This design was run with a modified .lib file in place of the original IHP SG13G2 PDK's. Gate delays, capacitances and power were changed (see the excerpt below), so these are not the results of the original IHP SG13G2. The PDK's .lef, .gds and wire RC files are unchanged.

**src/rtl/pool_rd_bridge.sv**
```systemverilog
// pool_rd_bridge: read side of the max-pool path.
// Walks the feature map in 2x2 windows, issues word reads, tags each return with its
// window pixel / channel and reports finished output points and image end.
module pool_rd_bridge #(
    parameter int unsigned word_len     = 32,
    parameter int unsigned channel_size = 64,
    parameter int unsigned img_w        = 64,
    parameter int unsigned img_h        = 64,
    parameter int unsigned max_outst    = 4
) (
    input  logic                clk,
    input  logic                rst,
    input  logic                PcPrb_initAddrEn,
    input  logic [27:0]         PcPrb_initAddr,
    output logic                PrbMem_rdReq,
    output logic [27:0]         PrbMem_rdAddr,
    input  logic                MemPrb_rdGnt,
    input  logic                MemPrb_rdValid,
    input  logic [word_len-1:0] MemPrb_rdData,
    output logic                PrbPu_valid,
    output logic [word_len-1:0] PrbPu_data,
    output logic [1:0]          PrbPu_win,
    output logic [5:0]          PrbPu_ch,
    output logic                pt_en,
    output logic [5:0]          ptr,
    output logic [5:0]          ptc,
    output logic                PrbPc_imgEnd,
    output logic [27:0]         PrbPc_imgEndAddr
);

    localparam int unsigned PtrW      = (max_outst > 1) ? $clog2(max_outst) : 1;
    localparam int unsigned FifoDepth = 1 << PtrW;
    localparam int unsigned OutW      = $clog2(max_outst + 1);

    localparam logic [5:0]      LastCh  = 6'(channel_size - 1);
    localparam logic [5:0]      LastOpc = 6'(img_w / 2 - 1);
    localparam logic [5:0]      LastOpr = 6'(img_h / 2 - 1);
    localparam logic [OutW-1:0] MaxOut  = OutW'(max_outst);
    localparam logic [OutW-1:0] OutOne  = OutW'(1);
    localparam logic [PtrW-1:0] PtrOne  = PtrW'(1);

    typedef enum logic [1:0] {StIdle, StRun, StDrain, StDone} state_e;

    state_e            r_state;
    logic              r_armed;
    logic [27:0]       r_base;
    logic              r_rd_req;

    // Position of the request currently presented on the memory port
    logic [5:0]        r_ch;
    logic              r_dx;
    logic              r_dy;
    logic [5:0]        r_opc;
    logic [5:0]        r_opr;

    logic [OutW-1:0]   r_outst;
    // Number of oldest in-flight returns that belong to an aborted pass
    logic [OutW-1:0]   r_drop;
    logic [PtrW-1:0]   r_wr_ptr;
    logic [PtrW-1:0]   r_rd_ptr;

    logic [1:0]        r_tag_win  [FifoDepth];
    logic [5:0]        r_tag_ch   [FifoDepth];
    logic [5:0]        r_tag_opr  [FifoDepth];
    logic [5:0]        r_tag_opc  [FifoDepth];
    logic              r_tag_lwin [FifoDepth];
    logic              r_tag_limg [FifoDepth];
    logic [27:0]       r_tag_addr [FifoDepth];

    logic              r_pu_valid;
    logic [word_len-1:0] r_pu_data;
    logic [1:0]        r_pu_win;
    logic [5:0]        r_pu_ch;
    logic              r_pt_en;
    logic [5:0]        r_ptr;
    logic [5:0]        r_ptc;
    logic              r_img_end;
    logic [27:0]       r_img_end_addr;

    logic              w_grant;
    logic              w_pop;
    logic              w_deliver;
    logic              w_ch_last;
    logic              w_last_win;
    logic              w_last_img;
    logic              w_room;
    logic [OutW-1:0]   w_outst_nxt;
    logic [6:0]        w_row;
    logic [6:0]        w_col;
    logic [27:0]       w_pix;
    logic [27:0]       w_addr;

    assign w_grant    = r_rd_req && MemPrb_rdGnt;
    // Returns with nothing outstanding are protocol errors and are ignored
    assign w_pop      = MemPrb_rdValid && (r_outst != '0);
    assign w_deliver  = w_pop && (r_drop == '0) && !PcPrb_initAddrEn;

    assign w_ch_last  = (r_ch == LastCh);
    assign w_last_win = w_ch_last && r_dx && r_dy;
    assign w_last_img = w_last_win && (r_opc == LastOpc) && (r_opr == LastOpr);

    assign w_row  = {r_opr, r_dy};
    assign w_col  = {r_opc, r_dx};
    assign w_pix  = 28'(w_row) * 28'(img_w) + 28'(w_col);
    assign w_addr = r_base + w_pix * 28'(channel_size) + 28'(r_ch);

    // Outstanding count after this cycle's grant and return
    always_comb begin
        w_outst_nxt = r_outst;
        if (w_grant && !w_pop) begin
            w_outst_nxt = r_outst + OutOne;
        end else if (!w_grant && w_pop) begin
            w_outst_nxt = r_outst - OutOne;
        end
    end

    assign w_room = (w_outst_nxt < MaxOut);

    // Tag FIFO write: records what each granted request was for
    always_ff @(posedge clk) begin
        if (w_grant) begin
            r_tag_win[r_wr_ptr]  <= {r_dy, r_dx};
            r_tag_ch[r_wr_ptr]   <= r_ch;
            r_tag_opr[r_wr_ptr]  <= r_opr;
            r_tag_opc[r_wr_ptr]  <= r_opc;
            r_tag_lwin[r_wr_ptr] <= w_last_win;
            r_tag_limg[r_wr_ptr] <= w_last_img;
            r_tag_addr[r_wr_ptr] <= w_addr;
        end
    end

    // Control FSM, request walk, outstanding tracking and registered outputs
    always_ff @(posedge clk) begin
        if (rst) begin
            r_state        <= StIdle;
            r_armed        <= 1'b0;
            r_base         <= '0;
            r_rd_req       <= 1'b0;
            r_ch           <= '0;
            r_dx           <= 1'b0;
            r_dy           <= 1'b0;
            r_opc          <= '0;
            r_opr          <= '0;
            r_outst        <= '0;
            r_drop         <= '0;
            r_wr_ptr       <= '0;
            r_rd_ptr       <= '0;
            r_pu_valid     <= 1'b0;
            r_pu_data      <= '0;
            r_pu_win       <= '0;
            r_pu_ch        <= '0;
            r_pt_en        <= 1'b0;
            r_ptr          <= '0;
            r_ptc          <= '0;
            r_img_end      <= 1'b0;
            r_img_end_addr <= '0;
        end else begin
            r_pu_valid <= 1'b0;
            r_pt_en    <= 1'b0;
            r_img_end  <= 1'b0;

            r_outst <= w_outst_nxt;
            if (w_grant) begin
                r_wr_ptr <= r_wr_ptr + PtrOne;
            end
            if (w_pop) begin
                r_rd_ptr <= r_rd_ptr + PtrOne;
            end

            // While held in abort everything still in flight is stale
            if (PcPrb_initAddrEn) begin
                r_drop <= w_outst_nxt;
            end else if (w_pop && (r_drop != '0)) begin
                r_drop <= r_drop - OutOne;
            end

            if (w_deliver) begin
                r_pu_valid <= 1'b1;
                r_pu_data  <= MemPrb_rdData;
                r_pu_win   <= r_tag_win[r_rd_ptr];
                r_pu_ch    <= r_tag_ch[r_rd_ptr];
                if (r_tag_lwin[r_rd_ptr]) begin
                    r_pt_en <= 1'b1;
                    r_ptr   <= r_tag_opr[r_rd_ptr];
                    r_ptc   <= r_tag_opc[r_rd_ptr];
                end
                if (r_tag_limg[r_rd_ptr]) begin
                    r_img_end      <= 1'b1;
                    r_img_end_addr <= r_tag_addr[r_rd_ptr];
                end
            end

            if (PcPrb_initAddrEn) begin
                r_base   <= PcPrb_initAddr;
                r_armed  <= 1'b1;
                r_state  <= StIdle;
                r_rd_req <= 1'b0;
                r_ch     <= '0;
                r_dx     <= 1'b0;
                r_dy     <= 1'b0;
                r_opc    <= '0;
                r_opr    <= '0;
            end else begin
                case (r_state)
                    StIdle: begin
                        if (r_armed) begin
                            r_state  <= StRun;
                            r_armed  <= 1'b0;
                            r_rd_req <= w_room;
                            r_ch     <= '0;
                            r_dx     <= 1'b0;
                            r_dy     <= 1'b0;
                            r_opc    <= '0;
                            r_opr    <= '0;
                        end
                    end
                    StRun: begin
                        if (w_grant) begin
                            if (w_last_img) begin
                                r_state  <= StDrain;
                                r_rd_req <= 1'b0;
                            end else begin
                                r_rd_req <= w_room;
                            end
                            // Walk order: ch, dx, dy, opc, opr
                            if (!w_ch_last) begin
                                r_ch <= r_ch + 6'd1;
                            end else begin
                                r_ch <= '0;
                                if (!r_dx) begin
                                    r_dx <= 1'b1;
                                end else begin
                                    r_dx <= 1'b0;
                                    if (!r_dy) begin
                                        r_dy <= 1'b1;
                                    end else begin
                                        r_dy <= 1'b0;
                                        if (r_opc != LastOpc) begin
                                            r_opc <= r_opc + 6'd1;
                                        end else begin
                                            r_opc <= '0;
                                            r_opr <= r_opr + 6'd1;
                                        end
                                    end
                                end
                            end
                        end else begin
                            r_rd_req <= w_room;
                        end
                    end
                    StDrain: begin
                        if (w_deliver && r_tag_limg[r_rd_ptr]) begin
                            r_state <= StDone;
                        end
                    end
                    StDone: begin
                        r_state <= StDone;
                    end
                    default: begin
                        r_state <= StIdle;
                    end
                endcase
            end
        end
    end

    assign PrbMem_rdReq     = r_rd_req;
    assign PrbMem_rdAddr    = w_addr;
    assign PrbPu_valid      = r_pu_valid;
    assign PrbPu_data       = r_pu_data;
    assign PrbPu_win        = r_pu_win;
    assign PrbPu_ch         = r_pu_ch;
    assign pt_en            = r_pt_en;
    assign ptr              = r_ptr;
    assign ptc              = r_ptc;
    assign PrbPc_imgEnd     = r_img_end;
    assign PrbPc_imgEndAddr = r_img_end_addr;

endmodule

```
**config.mk**
```make
export PLATFORM = ihp-sg13g2
export DESIGN_NAME = pool_rd_bridge
export DESIGN_NICKNAME = d
export VERILOG_FILES = /design/src/rtl/pool_rd_bridge.sv
export SDC_FILE = /design/constraint.sdc
export NUM_CORES = 1
export LEC_CHECK = 0
export ABC_CLOCK_PERIOD_IN_PS = 8700
export BUFFER_PORTS_ARGS = -buffer_cell sg13g2_buf_2
export CAP_MARGIN = 30
export CORE_MARGIN = 20
export CORE_UTILIZATION = 41
export CTS_CLUSTER_DIAMETER = 40
export DETAILED_ROUTE_END_ITERATION = 12
export LIB_FILES = /design/modified/sg13g2_stdcell_typ_1p20V_25C.lib
export PLACE_DENSITY = 0.58
export SYNTH_ARGS = -nofsm -noshare
export SYNTH_HDL_FRONTEND = slang
export SYNTH_SLANG_ARGS = --single-unit
```
**constraint.sdc**
```tcl
create_clock -name clk -period 8.7 [get_ports clk]
set_clock_uncertainty 0.1 [all_clocks]
set_input_delay 2.175 -clock clk [delete_from_list [all_inputs] [get_ports clk]]
set_output_delay 2.175 -clock clk [all_outputs]
set_load 0.02 [all_outputs]
```
**ihp-sg13g2_excerpts/config.mk**
```make
# Excerpt of ihp-sg13g2/config.mk
# A value set with ?= is a default, which the design's own settings replace.
export DONT_USE_CELLS += \
sg13g2_lgcp_1 \
sg13g2_sighold \
sg13g2_slgcp_1 \
sg13g2_dfrbp_2
export IO_PLACER_V ?= Metal2
export IO_PLACER_H ?= Metal3
export CORE_MARGIN ?= 17.5
export PLACE_DENSITY ?= 0.65
export MIN_ROUTING_LAYER    ?= Metal2
export MAX_ROUTING_LAYER    ?= Metal5
```
**ihp-sg13g2_excerpts/tech.lef**
```lef
# Excerpt of ihp-sg13g2/lef/sg13g2_tech.lef
LAYER Metal2
  TYPE ROUTING ;
  DIRECTION VERTICAL ;
  PITCH 0.48 ;
  WIDTH 0.20 ;
END Metal2
LAYER Metal3
  TYPE ROUTING ;
  DIRECTION HORIZONTAL ;
  PITCH 0.42 ;
  WIDTH 0.20 ;
END Metal3
LAYER Metal4
  TYPE ROUTING ;
  DIRECTION VERTICAL ;
  PITCH 0.48 ;
  WIDTH 0.20 ;
END Metal4
LAYER Metal5
  TYPE ROUTING ;
  DIRECTION HORIZONTAL ;
  PITCH 0.42 ;
  WIDTH 0.20 ;
END Metal5
# Excerpt of ihp-sg13g2/lef/sg13g2_stdcell.lef
SITE CoreSite
  CLASS CORE ;
  SIZE 0.48 BY 3.78 ;
END CoreSite
```
**ihp-sg13g2_excerpts/setRC.tcl**
```tcl
# Excerpt of ihp-sg13g2/setRC.tcl
# kohm/um and pF/um, for estimates until the routed wires are extracted.
set_layer_rc -layer Metal2 -resistance 2.53519E-03 -capacitance 1.69121E-04
set_layer_rc -layer Metal3 -resistance 1.54329E-03 -capacitance 1.82832E-04
set_layer_rc -layer Metal4 -resistance 6.31424E-04 -capacitance 1.66454E-04
set_layer_rc -layer Metal5 -resistance 6.84051E-04 -capacitance 8.57431E-05
set_wire_rc -signal -resistance 2.07259E-03 -capacitance 1.73072E-04
set_wire_rc -clock -resistance 2.48603E-03 -capacitance 1.44812E-04
```
**ihp-sg13g2_excerpts/modified/cells.lib**
```liberty
/* Modified .lib (not the original IHP SG13G2 values) */
/* Excerpt of the modified library that the flow read. Cells: for some kinds of gate, the type with
   the most instances after synthesis of the first run. Some cells of the worst setup path after
   layout of the first run are included. Delay tables are given for some arcs of that path, cut to
   the rows and columns near its slews and loads. Further tables are examples, with their first few
   index points only. Other cells, attributes and tables are omitted. */
/* /design/modified/sg13g2_stdcell_typ_1p20V_25C.lib (modified) */
library (sg13g2_stdcell_typ_1p20V_25C) {
  delay_model : table_lookup;
  capacitive_load_unit (1,pf);
  leakage_power_unit : "1pW";
  time_unit : "1ns";
  voltage_unit : "1V";
  nom_voltage : 1.2;
  power_lut_template (POWER_7x7ds1) {
    variable_1 : input_transition_time;
    variable_2 : total_output_net_capacitance;
  }
  lu_table_template (TIMING_DELAY_7x7ds1) {
    variable_1 : input_net_transition;
    variable_2 : total_output_net_capacitance;
  }
  power_lut_template (passive_POWER_7x1ds1) {
    variable_1 : input_transition_time;
  }
  cell (sg13g2_a21oi_1) {
    area : 9.072;
    cell_leakage_power : 65.2519;
    pin (Y) {
      direction : "output";
      function : "!((A1*A2)+B1)";
    }
    pin (A1) {
      direction : "input";
      capacitance : 0.00343587;
    }
    pin (A2) {
      direction : "input";
      capacitance : 0.00347642;
    }
    pin (B1) {
      direction : "input";
      capacitance : 0.00328125;
    }
  }
  cell (sg13g2_a21oi_2) {
    area : 14.5152;
    pin (Y) {
      direction : "output";
      function : "!((A1*A2)+B1)";
      timing () {
        related_pin : "A1";
        timing_sense : negative_unate;
        timing_type : combinational;
        cell_rise (TIMING_DELAY_7x7ds1) {
          index_1 ("0.0186, 0.0966, 0.174, 0.3294");
          index_2 ("0.001, 0.0468");
          values ( \
            "0.0401278, 0.167809", \
            "0.06326, 0.198239", \
            "0.0754252, 0.22374", \
            "0.0894776, 0.268562" \
          );
        }
      }
    }
    pin (A1) {
      direction : "input";
      capacitance : 0.00662687;
    }
    pin (A2) {
      direction : "input";
      capacitance : 0.00693152;
    }
    pin (B1) {
      direction : "input";
      capacitance : 0.00642973;
    }
  }
  cell (sg13g2_and2_1) {
    area : 9.072;
    cell_leakage_power : 115.592;
    pin (X) {
      direction : "output";
      function : "(A*B)";
      timing () {
        related_pin : "A";
        timing_sense : positive_unate;
        timing_type : combinational;
        cell_rise (TIMING_DELAY_7x7ds1) {
          index_1 ("0.0186, 0.0966, 0.174");
          index_2 ("0.001, 0.0234");
          values ( \
            "0.102761, 0.209377", \
            "0.152655, 0.26078", \
            "0.185397, 0.294802" \
          );
        }
      }
    }
    pin (A) {
      direction : "input";
      capacitance : 0.00256799;
    }
    pin (B) {
      direction : "input";
      capacitance : 0.00256148;
    }
  }
  cell (sg13g2_buf_1) {
    area : 7.2576;
    cell_leakage_power : 90.4599;
    pin (X) {
      direction : "output";
      function : "A";
      timing () {
        related_pin : "A";
        timing_sense : positive_unate;
        timing_type : combinational;
        cell_rise (TIMING_DELAY_7x7ds1) {
          index_1 ("0.0186, 0.0966");
          index_2 ("0.001, 0.0234, 0.039");
          values ( \
            "0.0432398, 0.100324, 0.138235", \
            "0.0721876, 0.129828, 0.167801" \
          );
        }
      }
    }
    pin (A) {
      direction : "input";
      capacitance : 0.00212759;
    }
  }
  cell (sg13g2_dfrbpq_1) {
    area : 48.9888;
    cell_leakage_power : 301.204;
    pin (Q) {
      direction : "output";
      function : "IQ";
      timing () {
        related_pin : "CLK";
        timing_sense : non_unate;
        timing_type : rising_edge;
        cell_rise (TIMING_DELAY_7x7ds1) {
          index_1 ("0.0186, 0.0966");
          index_2 ("0.001, 0.0234");
          values ( \
            "0.135991, 0.192754", \
            "0.168678, 0.225941" \
          );
        }
      }
    }
    pin (CLK) {
      direction : "input";
      capacitance : 0.0034344;
      internal_power () {
        rise_power (passive_POWER_7x1ds1) {
          index_1 ("0.0186, 0.0966");
          values ( \
            "0.0127038, 0.0122596" \
          );
        }
      }
    }
    pin (D) {
      direction : "input";
      capacitance : 0.00176033;
    }
    pin (RESET_B) {
      direction : "input";
      capacitance : 0.00630746;
    }
    ff (IQ,IQN) {
      clear : "RESET_B'";
      clocked_on : "CLK";
      next_state : "D";
    }
  }
  cell (sg13g2_inv_1) {
    area : 5.4432;
    cell_leakage_power : 59.223;
    pin (Y) {
      direction : "output";
      function : "!(A)";
      timing () {
        related_pin : "A";
        timing_sense : negative_unate;
        timing_type : combinational;
        cell_fall (TIMING_DELAY_7x7ds1) {
          index_1 ("0.3294, 0.6408");
          index_2 ("0.001, 0.0234, 0.039");
          values ( \
            "0.0940331, 0.298175, 0.382138", \
            "0.121372, 0.408795, 0.522561" \
          );
        }
      }
    }
    pin (A) {
      direction : "input";
      capacitance : 0.00372769;
    }
  }
  cell (sg13g2_mux2_1) {
    area : 18.144;
    cell_leakage_power : 219.242;
    pin (X) {
      direction : "output";
      function : "(!S*A0)+(S*A1)";
      timing () {
        related_pin : "A0";
        timing_sense : positive_unate;
        timing_type : combinational;
        cell_rise (TIMING_DELAY_7x7ds1) {
          index_1 ("0.0186, 0.0966");
          index_2 ("0.001, 0.0234");
          values ( \
            "0.105757, 0.200291", \
            "0.153296, 0.248276" \
          );
        }
      }
      internal_power () {
        related_pin : "S";
        rise_power (POWER_7x7ds1) {
          index_1 ("0.0186, 0.0966, 0.174");
          index_2 ("0.001, 0.0234, 0.039");
          values ( \
            "0.0100752, 0.0104977, 0.0105282", \
            "0.00997383, 0.0103749, 0.0104397", \
            "0.0099392, 0.0102617, 0.01033" \
          );
        }
      }
    }
    pin (A0) {
      direction : "input";
      capacitance : 0.00278055;
    }
    pin (A1) {
      direction : "input";
      capacitance : 0.00288461;
    }
    pin (S) {
      direction : "input";
      capacitance : 0.00505031;
    }
  }
  cell (sg13g2_nand2_1) {
    area : 7.2576;
    cell_leakage_power : 98.3072;
    pin (Y) {
      direction : "output";
      function : "!(A*B)";
      timing () {
        related_pin : "B";
        timing_sense : negative_unate;
        timing_type : combinational;
        cell_fall (TIMING_DELAY_7x7ds1) {
          index_1 ("0.0966, 0.174, 0.3294, 0.6408");
          index_2 ("0.001, 0.0234, 0.039");
          values ( \
            "0.0620822, 0.171662, 0.238709", \
            "0.07693, 0.204213, 0.274562", \
            "0.0960264, 0.257489, 0.336642", \
            "0.121394, 0.340387, 0.437888" \
          );
        }
      }
      internal_power () {
        related_pin : "B";
        rise_power (POWER_7x7ds1) {
          index_1 ("0.0186, 0.0966, 0.174");
          index_2 ("0.001, 0.0234, 0.039");
          values ( \
            "0.0028005, 0.00301232, 0.00297688", \
            "0.00258148, 0.00281688, 0.00282434", \
            "0.00274851, 0.00272835, 0.00278162" \
          );
        }
      }
    }
    pin (A) {
      direction : "input";
      capacitance : 0.00328996;
    }
    pin (B) {
      direction : "input";
      capacitance : 0.00339506;
    }
  }
  cell (sg13g2_nor2_1) {
    area : 7.2576;
    cell_leakage_power : 55.5587;
    pin (Y) {
      direction : "output";
      function : "!(A+B)";
    }
    pin (A) {
      direction : "input";
      capacitance : 0.00304068;
    }
    pin (B) {
      direction : "input";
      capacitance : 0.00291906;
    }
  }
  cell (sg13g2_nor4_1) {
    area : 10.8864;
    pin (Y) {
      direction : "output";
      function : "!(A+B+C+D)";
      timing () {
        related_pin : "C";
        timing_sense : negative_unate;
        timing_type : combinational;
        cell_rise (TIMING_DELAY_7x7ds1) {
          index_1 ("0.174, 0.3294");
          index_2 ("0.0234, 0.039, 0.0648");
          values ( \
            "0.365084, 0.527083, 0.794639", \
            "0.408534, 0.572141, 0.839686" \
          );
        }
      }
    }
    pin (A) {
      direction : "input";
      capacitance : 0.00298675;
    }
    pin (B) {
      direction : "input";
      capacitance : 0.003003;
    }
    pin (C) {
      direction : "input";
      capacitance : 0.00297233;
    }
    pin (D) {
      direction : "input";
      capacitance : 0.00283259;
    }
  }
  cell (sg13g2_o21ai_1) {
    area : 9.072;
    cell_leakage_power : 70.9184;
    pin (Y) {
      direction : "output";
      function : "!((A1+A2)*B1)";
      timing () {
        related_pin : "A2";
        timing_sense : negative_unate;
        timing_type : combinational;
        cell_rise (TIMING_DELAY_7x7ds1) {
          index_1 ("0.174, 0.3294");
          index_2 ("0.001, 0.0234, 0.039");
          values ( \
            "0.181265, 0.478948, 0.659578", \
            "0.231004, 0.586992, 0.778267" \
          );
        }
      }
    }
    pin (A1) {
      direction : "input";
      capacitance : 0.00445045;
    }
    pin (A2) {
      direction : "input";
      capacitance : 0.00440959;
    }
    pin (B1) {
      direction : "input";
      capacitance : 0.00423671;
    }
  }
  cell (sg13g2_or2_1) {
    area : 9.072;
    cell_leakage_power : 98.8097;
    pin (X) {
      direction : "output";
      function : "(A+B)";
    }
    pin (A) {
      direction : "input";
      capacitance : 0.00306125;
    }
    pin (B) {
      direction : "input";
      capacitance : 0.00284843;
    }
  }
  cell (sg13g2_or4_1) {
    area : 14.5152;
    pin (X) {
      direction : "output";
      function : "(A+B+C+D)";
      timing () {
        related_pin : "D";
        timing_sense : positive_unate;
        timing_type : combinational;
        cell_fall (TIMING_DELAY_7x7ds1) {
          index_1 ("0.0186, 0.0966, 0.174");
          index_2 ("0.001, 0.0234");
          values ( \
            "0.198411, 0.320689", \
            "0.234872, 0.357649", \
            "0.268673, 0.392012" \
          );
        }
      }
    }
    pin (A) {
      direction : "input";
      capacitance : 0.00320893;
    }
    pin (B) {
      direction : "input";
      capacitance : 0.00309647;
    }
    pin (C) {
      direction : "input";
      capacitance : 0.00305584;
    }
    pin (D) {
      direction : "input";
      capacitance : 0.00295404;
    }
  }
  cell (sg13g2_tiehi) {
    area : 7.2576;
    cell_leakage_power : 67.3567;
    pin (L_HI) {
      direction : "output";
      function : "1";
    }
  }
  cell (sg13g2_xnor2_1) {
    area : 14.5152;
    cell_leakage_power : 206.453;
    pin (Y) {
      direction : "output";
      function : "!(A^B)";
    }
    pin (A) {
      direction : "input";
      capacitance : 0.00573423;
    }
    pin (B) {
      direction : "input";
      capacitance : 0.00519008;
    }
  }
  cell (sg13g2_xor2_1) {
    area : 14.5152;
    pin (X) {
      direction : "output";
      function : "(A^B)";
      timing () {
        related_pin : "B";
        timing_sense : non_unate;
        timing_type : combinational;
        cell_rise (TIMING_DELAY_7x7ds1) {
          index_1 ("0.0966, 0.174");
          index_2 ("0.0234, 0.039");
          values ( \
            "0.251899, 0.357932", \
            "0.283657, 0.391006" \
          );
        }
      }
    }
    pin (A) {
      direction : "input";
      capacitance : 0.00586018;
    }
    pin (B) {
      direction : "input";
      capacitance : 0.00523832;
    }
  }
}
```
Results with the modified .lib:
== Use of the excerpt's cells after synthesis of the first run ==
{| class="wikitable"
|+ Cells by type
! cell !! number !! area of all instances (um^2)
|-
| nand2_1 || 365 || 2649.0
|-
| dfrbpq_1 || 347 || 16999.1
|-
| buf_1 || 168 || 1219.3
|-
| a21oi_1 || 151 || 1369.9
|-
| o21ai_1 || 141 || 1279.2
|-
| mux2_1 || 109 || 1977.7
|-
| nor2_1 || 77 || 558.8
|-
| inv_1 || 41 || 223.2
|-
| xnor2_1 || 39 || 566.1
|-
| xor2_1 || 23 || 333.8
|-
| and2_1 || 17 || 154.2
|-
| or2_1 || 9 || 81.6
|-
| nor4_1 || 8 || 87.1
|-
| or4_1 || 6 || 87.1
|-
| a21oi_2 || 1 || 14.5
|-
| tiehi || 1 || 7.3
|-
| types not in the excerpt (19) || 226 || 3842.3
|-
| all cells || 1729 || 31450.2
|}

== Slew, load and delay along the final worst setup path of the first run ==
With extracted wires. A load is pins plus wire; the timer also models wire resistance, so a delay can differ from the table's value at that load.

* Path kind: reg2out
* Clock arrival at the launching flip-flop: 0.3364 ns

{| class="wikitable"
|+ Arcs
! cell !! pins !! edge in and out !! input wire delay (ns) !! slew at the input (ns) !! load (pF) !! cell delay (ns)
|-
| dfrbpq_1 || CLK to Q || rise to rise || 0.0000 || 0.0175 || 0.0218 || 0.1879
|-
| buf_1 || A to X || rise to rise || 0.0004 || 0.0831 || 0.0383 || 0.1608
|-
| nand2_1 || B to Y || rise to fall || 0.0004 || 0.1404 || 0.0318 || 0.2268
|-
| nor4_1 || C to Y || fall to rise || 0.0006 || 0.2005 || 0.0378 || 0.5219
|-
| nand2_1 || B to Y || rise to fall || 0.0007 || 0.5899 || 0.0200 || 0.2944
|-
| o21ai_1 || A2 to Y || fall to rise || 0.0001 || 0.2252 || 0.0046 || 0.2485
|-
| a22oi_1 || A2 to Y || rise to fall || 0.0000 || 0.1883 || 0.0044 || 0.1124
|-
| or2_1 || A to X || fall to fall || 0.0000 || 0.0696 || 0.0039 || 0.1698
|-
| or4_1 || D to X || fall to fall || 0.0000 || 0.0438 || 0.0168 || 0.2962
|-
| a21oi_2 || A1 to Y || fall to rise || 0.0003 || 0.1235 || 0.0406 || 0.1874
|-
| nand4_1 || C to Y || rise to fall || 0.0011 || 0.1797 || 0.0061 || 0.1741
|-
| xor2_1 || B to X || fall to rise || 0.0001 || 0.1166 || 0.0355 || 0.3422
|-
| inv_1 || A to Y || rise to fall || 0.0011 || 0.3657 || 0.0061 || 0.1461
|-
| buf_2 || A to X || fall to fall || 0.0001 || 0.1108 || 0.0243 || 0.1162
|}

* Data arrival time: 3.5262 ns
* Data required time: 6.4250 ns
* Setup slack: 2.8988 ns

Results with the modified .lib:
==> results.toml, run 1 <==
[status]
status = "finished, violations left"
failed_checks = "fanout limit"

[drt]
drtIter0Drc = 521
wire_per_inst_um = 27.07
via_count = 13090
wl_metal4_um = 664
drt-metal2-wl_um = 32390
firstDrtPassIters = 4
dr_wl_metal3_um = 31250
antenna_left = 0
drc = 0
post_drt_via_cell_ratio = 5.507
wirelength_um = 64330

[place]
gp_congestion = 0.5484
dp_hpwl_um = 49670
dpl.cell_count = 2205
io_buffers = 176
dp_slack_ns = 3.283

[clock_tree]
cts_inserted_buffers = 101
cts_max_level = 4
postCtsHoldBufs = 0
insertion_delay_ns = 0.34
cts_sinks = 347
clk_path_buf_depth = 3
cts_resized = 0
cts.clk_slew.worst_paths_ns = 0.02
tritoncts = "done"
cts_root_buf = "buf_8"
cts_setup_buffers = 0

[floorplan]
taps = 0
start_util = 0.4180
die_y_um = 317.0
io_pins = 177
dieArea_um2 = 100500
num_rows = 72
coreArea_um2 = 75250
die_w_um = 317.0

[setup_path]
path_max_fanout = 8
worst_path_max_delay_cell = "nor4_1"
path_cells = "buf_1 -> nand2_1 -> nor4_1 -> nand2_1 -> o21ai_1 -> a22oi_1 -> or2_1 -> or4_1 -> a21oi_2 -> nand4_1 -> xor2_1 -> inv_1 -> buf_2"
slowest_delay_ns = 0.52
crit_type = "flip-flop to output pin"
critPathLaunchType = "flip-flop"
endpoint_kind = "output pin"
cp.required_ns = 6.43
worstPathArrival_ns = 3.53
cpMostUsedCell = "nand2_1"
critPathTopFamily = "simple AND/OR/NAND/NOR gates"
path_buf_inv = 3

[synthesis]
synth_seq_area_share = 0.5405
synth-simple-area-share = 0.1517
ys.flop_type = "dfrbpq_1"
synth_top_area_share = 0.5405
synth_comb_area_leader = "simple AND/OR/NAND/NOR gates"
netlist_top_cells_area = "dfrbpq_1, nand2_1, mux2_1, mux4_1, a21oi_1"
syn_inst = 1729
yosysTopAreaCell = "dfrbpq_1"
synth-compound-area-share = 0.1001
ys_ff_latch = 347
ys_warn_count = 1
synth_area_um2 = 31450
synthXorXnorAreaFrac = 0.02861
synth.area.mux_share = 0.1235
synth_area_per_cell_um2 = 18.19
synth.distinct_cells = 35

[global_route]
top_usage_layer = "Metal2"
grt_pass1_wl_um = 98530
grt_use_metal4 = 0
track_usage = 0.08296
metal3_usage = 0.1449
grt-ovfl-total = 0
antenna_found_initial = 1
grt_start_max_net_pins = 17
use_metal2 = 0.1910
grt_pass1_vias = 13810

[layout]
antennaDiodeCount = 0
layout.nets = 2373
fin_cells = 2377
drive_above_1_share = 0.1481
area_growth_syn_to_layout_pct = 30.27

[pwr]
power_mw = 6.890
power.leakage_nw = 2588
power_density_nw_per_um2 = 168.2
peakVddDrop_mv = 9.060

[sta]
fin_hold_ws_ns = 0.1668
finalSetupViolations = 0
fin_crit_sh = 0.6668
rsz0062_at_grt = "no"
worst_slew_pin_slew_ns = 0.6452
slew-limit-headroom = 0.7427
setup_ws_ns = 2.899
setup-tns-final_ns = 0
finalHoldViolations = 0
drv_fanout = 1
report.final.slew_viol_count = 0
max_freq_ghz = 0.1724
fin_crit_ns = 5.801

[flow_run]
drv_cap = 0

[min_path]
hold_path.class = "flip-flop to flip-flop"
[power by group]
part	internal (mW)	switching, mW
clock network	3.39	0.754
logic	0.0913	0.0936
registers	2.54	0.0168
[flip-flops by register name, indices dropped and copies added (netlist names), 8 cells and up, named ones only]
register	flops
r_tag_opr	24
r_tag_addr	112
PrbPu_data	32
r_tag_ch	24
r_tag_win	8
r_base	28
PrbPc_imgEndAddr	28
r_tag_opc	24
[Yosys cell counts (10+ instances only)]
library cell,instances
mux2_1,109
a22oi_1,15
mux4_1,50
nand4_1,13
nand2_1,365
buf_1,168
a21oi_1,151
o21ai_1,141
xnor2_1,39
buf_2,18
inv_1,41
nor2_1,77
a21o_1,14
and2_1,17
nor3_1,23
a221oi_1,10
xor2_1,23
nand3_1,40
dfrbpq_1,347
[through the flow]
step | utilization | instance area (µm²)
2_1_floorplan | - | 33960
3_3_place_gp | 0.4665 | 35100
3_5_place_dp | 0.4665 | 35100
4_1_cts | 0.5445 | 40970
5_1_grt | 0.5445 | 40970
6_report | 0.5445 | 40970
[placed cells by master, fill, tap and decap left out, types with 6 or more instances in the layout]
master and n:
nor4_1 8, inv_2 23, buf_2 176, or2_1 9, nand4_1 13, xor2_1 23, buf_16 112, inv_1 41
nand2_1 365, mux2_1 109, nor2_1 77, nor2b_1 8, a21o_1 14, and2_1 17, a22oi_1 15, buf_1 146
nand2b_1 9, o21ai_1 141, dfrbpq_1 347, nor3_1 23, inv_4 6, nand3_1 40, or4_1 6, mux4_1 50
a221oi_1 10, buf_8 12, a21oi_1 151, xnor2_1 39, tiehi 347, buf_4 19
[worst reg2reg max path: stages (launching register included)]
cell      delay (ns)
dfrbpq_1        0.19
buf_1           0.16
nand2_1         0.23
nor4_1          0.52
nand2_1         0.30
o21ai_1         0.25
a22oi_1         0.11
or2_1           0.17
or4_1           0.30
a21oi_2         0.19
nand4_1         0.18
xor2_1          0.34
o21ai_1         0.22
[worst paths after layout]
check                       from             endpoint  slack, ns  depth (start not counted)
max                         r_dy    PrbMem_rdAddr[27]       2.90                         13
min          PrbPc_imgEndAddr[7]  PrbPc_imgEndAddr[7]       0.17                          2
max reg2reg                 r_dy    r_tag_addr[2][27]       5.32                         12
min reg2reg  PrbPc_imgEndAddr[7]  PrbPc_imgEndAddr[7]       0.17                          2
[logic make-up (layout without fill, tap and decap cells)]
logic type / Yosys count / count (layout)
AO/OA/AOI/OAI: 332 / 332
XOR/XNOR: 62 / 62
buffers and inverters: 233 / 535
flip-flops: 347 / 347
multiplexers: 159 / 159
other: 1 / 347
AND/OR/NAND/NOR: 595 / 595
[per-layer routing]
metal	vias up	share of wire
Metal4	4	0.010
Metal5	-	0.00040
Metal3	126	0.49
Metal2	5878	0.50
Metal1	7081	-
[final cells by class]
class                   instances  area, µm²
tie cells                     347       2518
fillers                      4071      34280
clock buffers                 143       5639
repair buffers                322       2656
clock inverters                29      232.2
inverters                      41      223.2
multi-input cells            1148      12700
flip-flops and latches        347      17000
No activity file was read; power rests on OpenSTA's default activity.
==> inputs of run 2 (changes only) <==
--- a/config.mk
+++ b/config.mk
@@ -5,7 +5,8 @@
 export SDC_FILE = /design/constraint.sdc
 export NUM_CORES = 1
 export LEC_CHECK = 0
-export ABC_CLOCK_PERIOD_IN_PS = 8700
+export ABC_AREA = 1
+export ABC_CLOCK_PERIOD_IN_PS = 6000
 export BUFFER_PORTS_ARGS = -buffer_cell sg13g2_buf_2
 export CAP_MARGIN = 30
 export CORE_MARGIN = 20
==> constraint.sdc (replaced) <==
create_clock -name clk -period 6 [get_ports clk]
set_clock_uncertainty 0.1 [all_clocks]
set_input_delay 1.5 -clock clk [delete_from_list [all_inputs] [get_ports clk]]
set_output_delay 1.5 -clock clk [all_outputs]
set_load 0.02 [all_outputs]
Results with the modified .lib:
==> run 2 against run 1 <==
The run still ends with fanout limit unresolved. Wire length is 0.80% higher. Count of clock-buffer cells in the layout increased by 4. First-iteration DRC count shrank 3.6%. Synthesized cell count up 10%. Combinational power grew to 3.4 times the previous value. Worst hold slack lost 0.0045 ns. Highest routed layer is now Metal4.
==> results.toml, run 2 <==
[place]
dp_hpwl_um = 50500
io_buffers = 176
post_dp_cell_area_um2 = 34560
dpl.cell_count = 2461
gp_congestion = 0.5387

[layout]
area_growth_syn_to_layout_pct = 34.45
antennaDiodeCount = 0
drive_above_1_share = 0.1529
layout_commonest_cell = "nor2_1"
fin_util = 0.5587
fillers = 3986
fin_cells = 2636
final_cell_mix = "nor2_1, dfrbpq_1, tiehi, a21oi_1, buf_2"
finalInstanceArea_um2 = 40660
largest_reg_flops = 112
top_register = "r_tag_addr"
layout.nets = 2630

[setup_path]
path_max_fanout = 6
r2r_start = "r_outst[0]"
critPathTopFamily = "simple AND/OR/NAND/NOR gates"
cp.required_ns = 4.40
path_cells = "inv_4 -> nor2_2 -> inv_2 -> nor2_2 -> inv_2 -> nor2_2 -> inv_2 -> nor2_2 -> inv_4 -> nor2_2 -> nor2_2 -> nand2_2 -> nor2b_2 -> inv_2 -> nor2_2 -> nor2b_2 -> nor2_2 -> nor2_2 -> nor2_2 -> nor2_2 -> xnor2_1 -> inv_1 -> buf_2"
critPathLaunchType = "flip-flop"
slowest_delay_ns = 0.32
worstPathArrival_ns = 2.62
cpMostUsedCell = "nor2_2"
path_buf_inv = 8
worst_path_max_delay_cell = "xnor2_1"
endpoint_kind = "output pin"
crit_start = "r_opr[0]"
crit_type = "flip-flop to output pin"
rr_worst_depth = 11
path_depth = 23

[global_route]
grt_start_max_net_pins = 17
metal3_usage = 0.1504
track_usage = 0.08702
grt-ovfl-total = 0
grt_use_metal4 = 0
grt_pass1_wl_um = 100300
use_metal2 = 0.2024
grt_pass1_vias = 14710
top_usage_layer = "Metal2"
antenna_found_initial = 0

[clock_tree]
tritoncts = "done"
cts_inserted_buffers = 102
cts_root_buf = "buf_8"
cts_setup_buffers = 0
cts_sinks = 347
cts_max_level = 4
postCtsHoldBufs = 0
insertion_delay_ns = 0.34
cts_resized = 0
clk_path_buf_depth = 3
cts.clk_slew.worst_paths_ns = 0.02

[sta]
fin_crit_sh = 0.7029
report.final.slew_viol_count = 0
worst_slew_pin_slew_ns = 0.5487
rsz0062_at_grt = "no"
slew-limit-headroom = 0.7812
finalSetupViolations = 0
finalHoldViolations = 0
fin_crit_ns = 4.217
setup-tns-final_ns = 0
max_freq_ghz = 0.2371
drv_fanout = 1

[drt]
wire_per_inst_um = 24.60
via_count = 13940
dr_wl_metal3_um = 30720
drt-metal2-wl_um = 33250
antenna_left = 0
wl_metal4_um = 879
wirelength_um = 64850
drtIter0Drc = 502
post_drt_via_cell_ratio = 5.287
firstDrtPassIters = 4
drc = 0

[min_path]
min-delay-start = "r_tag_opc[3][1]"
hold_path.class = "flip-flop to flip-flop"
hold_depth = 2

[floorplan]
num_rows = 71
die_w_um = 311.6
dieArea_um2 = 97090
start_util = 0.4155
die_y_um = 311.6
taps = 0
io_pins = 177
coreArea_um2 = 72780

[status]
failed_checks = "fanout limit"
status = "finished, violations left"

[pwr]
power.leakage_nw = 2406
peakVddDrop_mv = 4.066
power_mw = 10.79
power_density_nw_per_um2 = 265.3

[synthesis]
syn_inst = 1906
netlist_top_cells_area = "dfrbpq_1, nor2_1, a21oi_1, nor3_1, inv_1"
synth.most_common_cell = "nor2_1"
synth_area_per_cell_um2 = 15.87
ys_warn_count = 1
synth.distinct_cells = 30
synth_seq_area_share = 0.5621
ys_ff_latch = 347
synth_area_um2 = 30240
ys_top_cells_by_count = "nor2_1, dfrbpq_1, a21oi_1"
synth_top_area_share = 0.5621
ys.flop_type = "dfrbpq_1"
yosysTopAreaCell = "dfrbpq_1"

[flow_run]
drv_cap = 0
-- run 2: changes by cell type after synthesis, moves of 31 or more --
cell	before	now
nand3_1	40	9
nor2_1	77	501
mux4_1	50	0
buf_1	168	116
nand2_1	365	85
mux2_1	109	50
a21oi_1	151	234
a221oi_1	10	49
nor3_1	23	150
o21ai_1	141	32
nand2b_1	9	42
inv_1	41	169
-- run 2: cell type report --
class | count | area [µm²] | share of cell area
multi-input combinational | 1253 | 11270 | 0.2773
sequential | 347 | 17000 | 0.4180
timing repair buffer | 328 | 2700 | 0.06639
clock inverter | 28 | 225.0 | 0.005533
inverter | 186 | 1065 | 0.02619
tie | 347 | 2518 | 0.06193
clock buffer | 147 | 5882 | 0.1447
-- run 2: cell families (layout without fill, tap and decap cells) --
family          after synthesis  in the layout  synth area share
buf+inv                     305            689           0.06491
xor+xnor                     23             23           0.01104
simple gates                859            859            0.2261
mux                          50             50           0.03000
other cells                   1            347         0.0002400
flops                       347            347            0.5621
compound gates              321            321            0.1056
-- run 2: final timing paths --
path / to / slack, ns
worst max-delay path: PrbMem_rdAddr[23] / 1.78
worst min-delay path: r_tag_opc[3][1] / 0.16
worst max register to register: PrbPc_imgEndAddr[2] / 3.35
worst min register to register: r_tag_opc[3][1] / 0.16
-- run 2: report_power, final --
part | total (mW) | internal [mW] | switching, mW
combinational | 0.633 | 0.274 | 0.359
sequential | 3.91 | 3.86 | 0.0567
clock | 6.24 | 5.13 | 1.11
total | 10.8 | 9.26 | 1.53
-- run 2: routing by layer --
metal,share of wire,vias up
Metal5,0,-
Metal4,0.014,0
Metal3,0.47,134
Metal2,0.51,6276
Metal1,-,7527
-- run 2: through the flow --
stage / worst slack [ns] / hold slack, ns
after floorplan: 2.550 / 0.1469
after global placement: 2.007 / 0.1556
after detailed placement: 1.987 / 0.1576
after CTS: 1.754 / 0.1647
after global routing: 1.500 / 0.1733
final: 1.783 / 0.1623
-- run 2: worst min-delay path, delay by kind of cell, from the launching register on --
family / cells / cell delay (ns)
compound gates: 1 / 0.03
flops: 1 / 0.15
simple gates: 1 / 0.05
==> inputs of run 3 (changes only) <==
--- a/config.mk
+++ b/config.mk
@@ -6,7 +6,7 @@
 export NUM_CORES = 1
 export LEC_CHECK = 0
 export ABC_AREA = 1
-export ABC_CLOCK_PERIOD_IN_PS = 6000
+export ABC_CLOCK_PERIOD_IN_PS = 4000
 export BUFFER_PORTS_ARGS = -buffer_cell sg13g2_buf_2
 export CAP_MARGIN = 30
 export CORE_MARGIN = 20
==> constraint.sdc (replaced) <==
create_clock -name clk -period 4 [get_ports clk]
set_clock_uncertainty 0.1 [all_clocks]
set_input_delay 1 -clock clk [delete_from_list [all_inputs] [get_ports clk]]
set_output_delay 1 -clock clk [all_outputs]
set_load 0.02 [all_outputs]
Results with the modified .lib:
==> run 3 against run 2 <==
The run still ends with fanout limit unresolved. Cell area decreased by 1.9%. Worst setup slack got worse by 1.4 ns. First-iteration DRC count increased by 16%. Flip-flop and latch count unchanged. Critical path type unchanged. Sequential power increased by 50%. Count of clock-buffer cells in the layout decreased by 17. Cell count decreased by 0.46%. Sequential share of layout area increased by 0.83 points.
==> results.toml, run 3 (same netlist as run 2, synthesis figures left out) <==
[place]
dpl.cell_count = 2467
dp_hpwl_um = 51450
io_buffers = 176
dp_slack_ns = 0.7035
gp_congestion = 0.5383

[global_route]
grt-ovfl-total = 0
track_usage = 0.08840
grt_pass1_wl_um = 100800
grt_start_max_net_pins = 17
antenna_found_initial = 0
grt_pass1_vias = 14520

[setup_path]
endpoint_kind = "output pin"
path_max_fanout = 7
r2r_start = "r_outst[0]"
critPathLaunchType = "flip-flop"
worstPathArrival_ns = 2.55
r2r-end = "r_state[0]"
rr_worst_depth = 14
crit_type = "flip-flop to output pin"
cp.required_ns = 2.90
r2r_setup_slack_ns = 1.56
crit_path_end = "PrbMem_rdAddr[23]"
crit_start = "r_ch[0]"

[layout]
final_cell_mix = "nor2_1, dfrbpq_1, tiehi, a21oi_1, buf_2"
antennaDiodeCount = 0
layout.nets = 2631
drive_above_1_share = 0.1467
layout_commonest_cell = "nor2_1"
area_growth_syn_to_layout_pct = 31.84
top_register = "r_tag_addr"
largest_reg_flops = 112
fin_cells = 2624

[sta]
rsz0062_at_grt = "no"
drv_fanout = 1
max_freq_ghz = 0.2740
worst_slew_pin_slew_ns = 0.5019
finalHoldViolations = 0
slew-limit-headroom = 0.7998
setup_ws_ns = 0.3507
report.final.slew_viol_count = 0
setup-tns-final_ns = 0
fin_hold_ws_ns = 0.1639
finalSetupViolations = 0
fin_crit_ns = 3.649
fin_crit_sh = 0.9123

[floorplan]
dieArea_um2 = 97090
die_w_um = 311.6
start_util = 0.4155
taps = 0
num_rows = 71
coreArea_um2 = 72780
die_y_um = 311.6
io_pins = 177

[drt]
wirelength_um = 65980
drtIter0Drc = 583
firstDrtPassIters = 5
wire_per_inst_um = 25.14
antenna_left = 0
drc = 0
post_drt_via_cell_ratio = 5.306
via_count = 13920

[pwr]
power.leakage_nw = 2449
peakVddDrop_mv = 7.338
clkPwrFrac = 0.544
switching_share = 0.1448
share_seq_of_total_power = 0.392
power_density_nw_per_um2 = 375.8
power_frac_comb = 0.064
switching_power_mw = 2.169
internal-power_mw = 12.81

[flow_run]
drv_cap = 0

[status]
status = "finished, violations left"
failed_checks = "fanout limit"

[clock_tree]
cts_sinks = 347
cts_setup_buffers = 0
cts_root_buf = "buf_8"
insertion_delay_ns = 0.34
cts_max_level = 4
postCtsHoldBufs = 0
tritoncts = "done"
clk_path_buf_depth = 3
cts_resized = 0
cts_inserted_buffers = 97
cts.clk_slew.worst_paths_ns = 0.02

[min_path]
hold_path.class = "flip-flop to flip-flop"
## run 3: changes by cell type in the layout (fill, tap and decap cells not counted), sizes merged
cell  previous run  this run
inv            214       213
buf            475       464
## run 3: how the worst min path moves through the flow
stage	from	endpoint	cells after the start
global route	r_tag_ch[1][3]	r_tag_ch[1][3]	2
global placement	r_tag_opc[3][3]	r_tag_opc[3][3]	2
floorplan	r_base[16]	r_base[16]	2
CTS	r_tag_addr[1][4]	r_tag_addr[1][4]	2
detailed placement	r_tag_win[2][0]	r_tag_win[2][0]	2
finish	r_tag_addr[1][4]	r_tag_addr[1][4]	2
## run 3: layer usage
layer,track usage,share of wire,wire length [µm],vias to the layer above
Metal1,-,-,-,7517
Metal4,0.0002621,0.015,983,0
Metal2,0.2040,0.50,33310,6245
Metal5,0,0,0,-
Metal3,0.1540,0.48,31680,162
## run 3: metrics by stage
stage / cell area [µm²] / power, mW / utilization
5_1_grt: 39870 / 15.32 / 0.5478
6_report: 39870 / 14.98 / 0.5478
3_3_place_gp: 34600 / 6.847 / 0.4754
2_1_floorplan: 32760 / 6.540 / -
3_5_place_dp: 34600 / 6.858 / 0.4754
4_1_cts: 39870 / 15.03 / 0.5478
## run 3: critical path, cell delays in order, from the launching register on
cell and delay (ns):
dfrbpq_1 0.24, inv_4 0.10, nor2b_2 0.08, a21oi_1 0.11, nor2b_1 0.06, nor2b_1 0.06
nor2b_2 0.06, nor3_2 0.05, nor3_1 0.10, nor2_2 0.06, nor4_1 0.13, nor2_2 0.10
nor2b_1 0.08, nor2_1 0.06, nor2_1 0.06, nor2_1 0.06, nor2b_2 0.07, nor2_2 0.05
nor2_2 0.05, nor2_2 0.06, nor2_2 0.11, xnor2_1 0.28, inv_1 0.11, buf_2 0.10
## run 3: power groups by stage
stage,Sequential [mW],Clock (mW),Combinational [mW]
after floorplan,5.90,0,0.637
after global placement,5.90,0,0.947
after detailed placement,5.91,0,0.952
after CTS,5.87,8.20,0.957
after global routing,5.89,8.37,1.06
final,5.87,8.16,0.955
## run 3: layout make-up
type | instances | area, µm²
fillers | 4007 | 32910
flip-flops and latches | 347 | 17000
multi-input cells | 1253 | 11270
clock buffers | 130 | 5059
repair buffers | 334 | 2743
tie cells | 347 | 2518
inverters | 186 | 1065
clock inverters | 27 | 214.1
